**config.mk**
```make
export PLATFORM = ihp-sg13g2
export DESIGN_NAME = apb_slave_mem
export DESIGN_NICKNAME = d
export VERILOG_FILES = /design/src/rtl/apb_slv_pkg.sv /design/src/rtl/apb_slv_wait_ctr.sv /design/src/rtl/apb_slave_mem.sv
export SDC_FILE = /design/constraint.sdc
export NUM_CORES = 2
export LEC_CHECK = 0
export CAP_MARGIN = 10
export CORE_ASPECT_RATIO = 2
export CORE_UTILIZATION = 40
export CTS_BUF_LIST = sg13g2_buf_4 sg13g2_buf_8 sg13g2_buf_16
export CTS_CLUSTER_SIZE = 5
export DETAILED_ROUTE_END_ITERATION = 10
export DONT_BUFFER_PORTS = 1
export PLACE_DENSITY = 0.58
export SLEW_MARGIN = 10
export SYNTH_ARGS = -nofsm -noshare
export SYNTH_HDL_FRONTEND = slang
export SYNTH_SLANG_ARGS = --single-unit
```
**constraint.sdc**
```tcl
create_clock -name pclk -period 3.5 [get_ports pclk]
set_input_delay 0.35 -clock pclk [delete_from_list [all_inputs] [get_ports pclk]]
set_output_delay 0.35 -clock pclk [all_outputs]
set_load 0.05 [all_outputs]
```
**src/rtl/apb_slv_pkg.sv**
```systemverilog
// Shared types and defaults for the APB register-file completer.
package apb_slv_pkg;

  localparam int unsigned WAIT_W    = 4;
  localparam int unsigned AW_DEF    = 8;
  localparam int unsigned DW_DEF    = 8;
  localparam int unsigned DEPTH_DEF = 256;

  typedef enum logic [1:0] {
    IDLE = 2'd0,
    WAIT = 2'd1,
    DONE = 2'd2
  } apb_slv_state_e;

endpackage

```
**src/rtl/apb_slv_wait_ctr.sv**
```systemverilog
// Wait-state down-counter: loads the per-transfer wait count, decrements while
// waiting and flags the final wait cycle. Never wraps below zero.
module apb_slv_wait_ctr
  import apb_slv_pkg::*;
(
  input  logic              pclk,
  input  logic              presetn,
  input  logic              load,
  input  logic [WAIT_W-1:0] load_val,
  input  logic              dec,
  input  logic              clr,
  output logic              last
);

  logic [WAIT_W-1:0] cnt;

  always_ff @(posedge pclk or negedge presetn) begin
    if (!presetn) begin
      cnt <= '0;
    end else if (clr) begin
      cnt <= '0;
    end else if (load) begin
      cnt <= load_val;
    end else if (dec && (cnt != '0)) begin
      cnt <= cnt - 1'b1;
    end
  end

  assign last = (cnt == WAIT_W'(1));

endmodule

```
**src/rtl/apb_slave_mem.sv**
```systemverilog
// APB3 completer backed by a DEPTH x DW register file with programmable wait states.
// Define APB_SLV_ERR_EN to flag out-of-range accesses with pslverr instead of aliasing.
module apb_slave_mem
  import apb_slv_pkg::*;
#(
  parameter int unsigned AW          = AW_DEF,
  parameter int unsigned DW          = DW_DEF,
  parameter int unsigned DEPTH       = DEPTH_DEF,
  parameter int unsigned WAIT_CYCLES = 0
) (
  input  logic          pclk,
  input  logic          presetn,
  input  logic          psel,
  input  logic          penable,
  input  logic          pwrite,
  input  logic [AW-1:0] paddr,
  input  logic [DW-1:0] pwdata,
  output logic [DW-1:0] prdata,
  output logic          pready,
  output logic          pslverr
);

  localparam int unsigned IW = (DEPTH > 1) ? $clog2(DEPTH) : 1;

  apb_slv_state_e state;
  logic [AW-1:0]  addr_q;
  logic           wr_q;
  logic [DW-1:0]  wdata_q;
  logic           err_q;
  logic [DW-1:0]  mem [DEPTH];

  logic           setup, accept, finish_wait, abort, cpl;
  logic [AW-1:0]  cpl_addr;
  logic           cpl_wr, cpl_oor, ctr_last, mem_we;
  logic [DW-1:0]  rd_word;

  // A zero-wait transfer completes straight out of SETUP, so the completion
  // path looks at the live bus address; otherwise it uses the latched one.
  always_comb begin
    setup       = psel && !penable;
    accept      = setup && ((state == IDLE) || (state == DONE));
    finish_wait = (state == WAIT) && psel && ctr_last;
    abort       = (state == WAIT) && !psel;
    cpl         = (accept && (WAIT_CYCLES == 0)) || finish_wait;
    cpl_addr    = accept ? paddr : addr_q;
    cpl_wr      = accept ? pwrite : wr_q;
    rd_word     = mem[IW'(cpl_addr)];
    mem_we      = (state == DONE) && wr_q && !err_q;
  end

`ifdef APB_SLV_ERR_EN
  assign cpl_oor = (32'(cpl_addr) >= DEPTH);
`else
  assign cpl_oor = 1'b0;
`endif

  apb_slv_wait_ctr u_wait_ctr (
    .pclk     (pclk),
    .presetn  (presetn),
    .load     (accept),
    .load_val (WAIT_W'(WAIT_CYCLES)),
    .dec      ((state == WAIT) && psel),
    .clr      (abort),
    .last     (ctr_last)
  );

  always_ff @(posedge pclk or negedge presetn) begin
    if (!presetn) begin
      state   <= IDLE;
      addr_q  <= '0;
      wr_q    <= 1'b0;
      wdata_q <= '0;
      err_q   <= 1'b0;
      prdata  <= '0;
      pready  <= 1'b0;
      pslverr <= 1'b0;
    end else begin
      pready  <= cpl;
      pslverr <= cpl && cpl_oor;
      if (cpl && !cpl_wr) begin
        prdata <= cpl_oor ? '0 : rd_word;
      end
      if (accept) begin
        addr_q  <= paddr;
        wr_q    <= pwrite;
        wdata_q <= pwdata;
        err_q   <= cpl_oor;
      end
      case (state)
        IDLE:    if (accept) state <= (WAIT_CYCLES == 0) ? DONE : WAIT;
        WAIT: begin
          if (abort)            state <= IDLE;
          else if (finish_wait) state <= DONE;
        end
        DONE:    state <= accept ? ((WAIT_CYCLES == 0) ? DONE : WAIT) : IDLE;
        default: state <= IDLE;
      endcase
    end
  end

  always_ff @(posedge pclk or negedge presetn) begin
    if (!presetn) begin
      for (int unsigned i = 0; i < DEPTH; i++) begin
        mem[i] <= '0;
      end
    end else if (mem_we) begin
      mem[IW'(addr_q)] <= wdata_q;
    end
  end

endmodule
```
==> flow_summary.toml <==
[status]
status = "complete, but fails checks"
violations = "max-fanout violations"

[sta]
worst_slack_ns = 0.258
setup_viol = 0
slew_headroom_pct = 62.1
fmax_mhz = 308
drv_slew = 0
drv_fanout = 3
period_needed_ns = 3.24
fin_setup_tns_ns = 0
rsz0062_at_grt = "false"
finalCritPeriodShare_pct = 92.6
finalClockSkew_ns = 0.0354
hold_viol_final = 0
hold_slack_ns = 0.304
worst_pin_slew_ns = 0.949

[global_routing]
first_global_vias = 71479
antenna_found_initial = 20
grt_use_total_pct = 12.4
grt_max_degree = 15
gr-total-overflow = 0
grt_pass1_wl_mm = 687

[floorplan]
rows = 252
core_um2 = 454000
initial_core_util_pct = 40.1
ioPinCount = 31
die_area_um2 = 507000
die_w_um = 512
die_h_um = 990
num_tap_cells = 0

[placed_design]
placed_cell_area_um2 = 185000
placed_cells = 8529
gp_congestion = 0.556
dpl.hpwl_mm = 386
portBuffers = 0
preCtsSetupSlack_ns = -0.0818

[setup_path]
r2r_slack_ns = 0.26
startpoint_type = "register"
required_ns = 3.82
crit_path_end_kind = "register"
crit_arrival_ns = 3.56
criticalPathCategory = "register to register"
path_max_fanout = 8

[synthesis]
yosysWarnings = 1
yosysSeqAreaShare_pct = 55.7
synth_cell_types = 36
netlist_area_um2 = 182000
synthCells = 7920
ys_ff_latch = 2075
synth-main-ff-cell = "dfrbpq_1"
syn_area_per_cell_um2 = 23.0
syn_nets = 7941

[finish]
design_area_um2 = 208000
instances_no_fill = 9069
syn2layout_area_growth_pct = 14.3
drive_above_1_share_pct = 8.73
final_nets = 9050

[route]
drc_errors = 0
vias = 71588
drtIter0Drc = 6031
dr.pass1.iters = 6
ant_nets = 0
post_drt_wl_per_cell_um = 55.3
viasPerCell = 7.89
wl_metal4_mm = 45.2
wl_metal3_mm = 192
metal2Wirelength_mm = 264
routed_wl_mm = 501

[power]
cellPowerDensity_nw_per_um2 = 340
leakage_uw = 17.0
ir_worst_vdd_mv = 7.17

[clock_network]
clk_pin_slew_worst_paths_ns = 0.02
clkLatencyLatePin_ns = 0.47
cts_setup_buffers = 0
clock_sinks = 2075
cts_htree_levels = 6
cts_tree = "built"
clock_tree.buffer_depth = 4
cts_buffers = 488
root_buffer = "buf_16"

[worst_hold_path]
hold_path_class = "register to register"

[job]
drv_cap = 0
-- sequential cells by signal (all words and copies together), names as in the netlist --
register and cells:
mem 2048, addr_q 8, prdata 8, wdata_q 8, pready 1, state 1
wr_q 1
-- final timing paths --
check                      startpoint   endpoint  cells after the start
min                         mem[1640]  mem[1640]                      2
max                         addr_q[0]  prdata[4]                     13
max reg2reg                 addr_q[0]  prdata[4]                     13
max in group asynchronous     presetn  mem[1207]                      8
min reg2reg                 mem[1640]  mem[1640]                      2
min in group asynchronous     presetn   mem[136]                      3
-- metrics by stage --
stage                     utilization (%)  total power (uW)
final                                45.9             70800
after global routing                 45.9             72000
after CTS                            45.9             70600
after detailed placement             40.6             40400
after global placement               40.6             40400
after floorplan                         -             37600
-- metal layers --
layer	track usage (%)	share of wire [%]	vias up
Metal2	32.3	53	36223
Metal3	16.7	38	3204
Metal4	2.11	9.0	73
Metal5	0	0.12	-
Metal1	-	-	32088
-- kinds of logic (layout without fill, tap and decap cells) --
group                  after synthesis  after routing  share of synthesized area [%]
AO/OA/AOI/OAI                      348            348                           1.96
buffers and inverters              980           2120                           5.68
flip-flops                        2075           2075                           55.7
multiplexers                      2569           2569                           27.9
other                                1             10                        0.00398
AND/OR/NAND/NOR                   1947           1947                           8.69
-- cell usage in the layout, fill, tap and decap left out, types with 27 or more instances in the layout --
master	count
nor4_1	30
mux4_1	216
a221oi_1	43
buf_4	58
a21oi_1	94
buf_2	167
o21ai_1	125
inv_1	79
buf_16	521
or2_1	27
buf_1	1249
and4_1	33
buf_8	28
nand3_1	393
mux2_1	2351
nand2_1	959
nor2_1	293
a22oi_1	72
nor3_1	47
dfrbpq_1	2075
nand4_1	78
-- cells in the mapped netlist, drive strengths merged, types with 47 or more instances --
cell type,count,area share (%)
nand4,78,0.47
a22oi,72,0.43
nor3,47,0.23
mux4,216,4.5
nor2,297,1.2
a21oi,94,0.47
buf,893,5.4
mux2,2353,23
nand3,393,2.0
dfrbpq,2075,56
inv,87,0.28
nand2,959,3.8
o21ai,125,0.62
-- final cells by class --
| class | count | area [um2] |
|---|---|---|
| flip-flops and latches | 2075 | 102000 |
| clock buffers | 521 | 23600 |
| inverters | 87 | 506 |
| tie cells | 1 | 7.26 |
| diodes | 9 | 49.0 |
| fillers | 24757 | 246000 |
| repair buffers | 1512 | 12200 |
| multi-input cells | 4864 | 70400 |
-- power breakdown --
part | switching [uW] | total (uW) | internal (uW)
logic | 4180 | 6590 | 2410
clock network | 9030 | 30600 | 21500
registers | 425 | 33700 | 33300
-- critical path: stages, from the launching register on --
cell	delay, ns
dfrbpq_1	0.30
inv_2	0.18
mux2_2	0.29
inv_4	0.18
buf_8	0.16
buf_8	0.12
buf_2	0.17
mux2_1	0.21
a22oi_1	0.10
nand4_1	0.57
nand4_1	0.20
o21ai_1	0.09
a221oi_1	0.40
a221oi_1	0.10
-- timing repair --
action                                  in CTS  in global routing
gates resized for setup                      0                  1
hold buffers                                10                  0
endpoints found under the setup margin       0                  1
hold endpoints to repair                    12                  0
No activity file was read; power rests on OpenSTA's default activity.
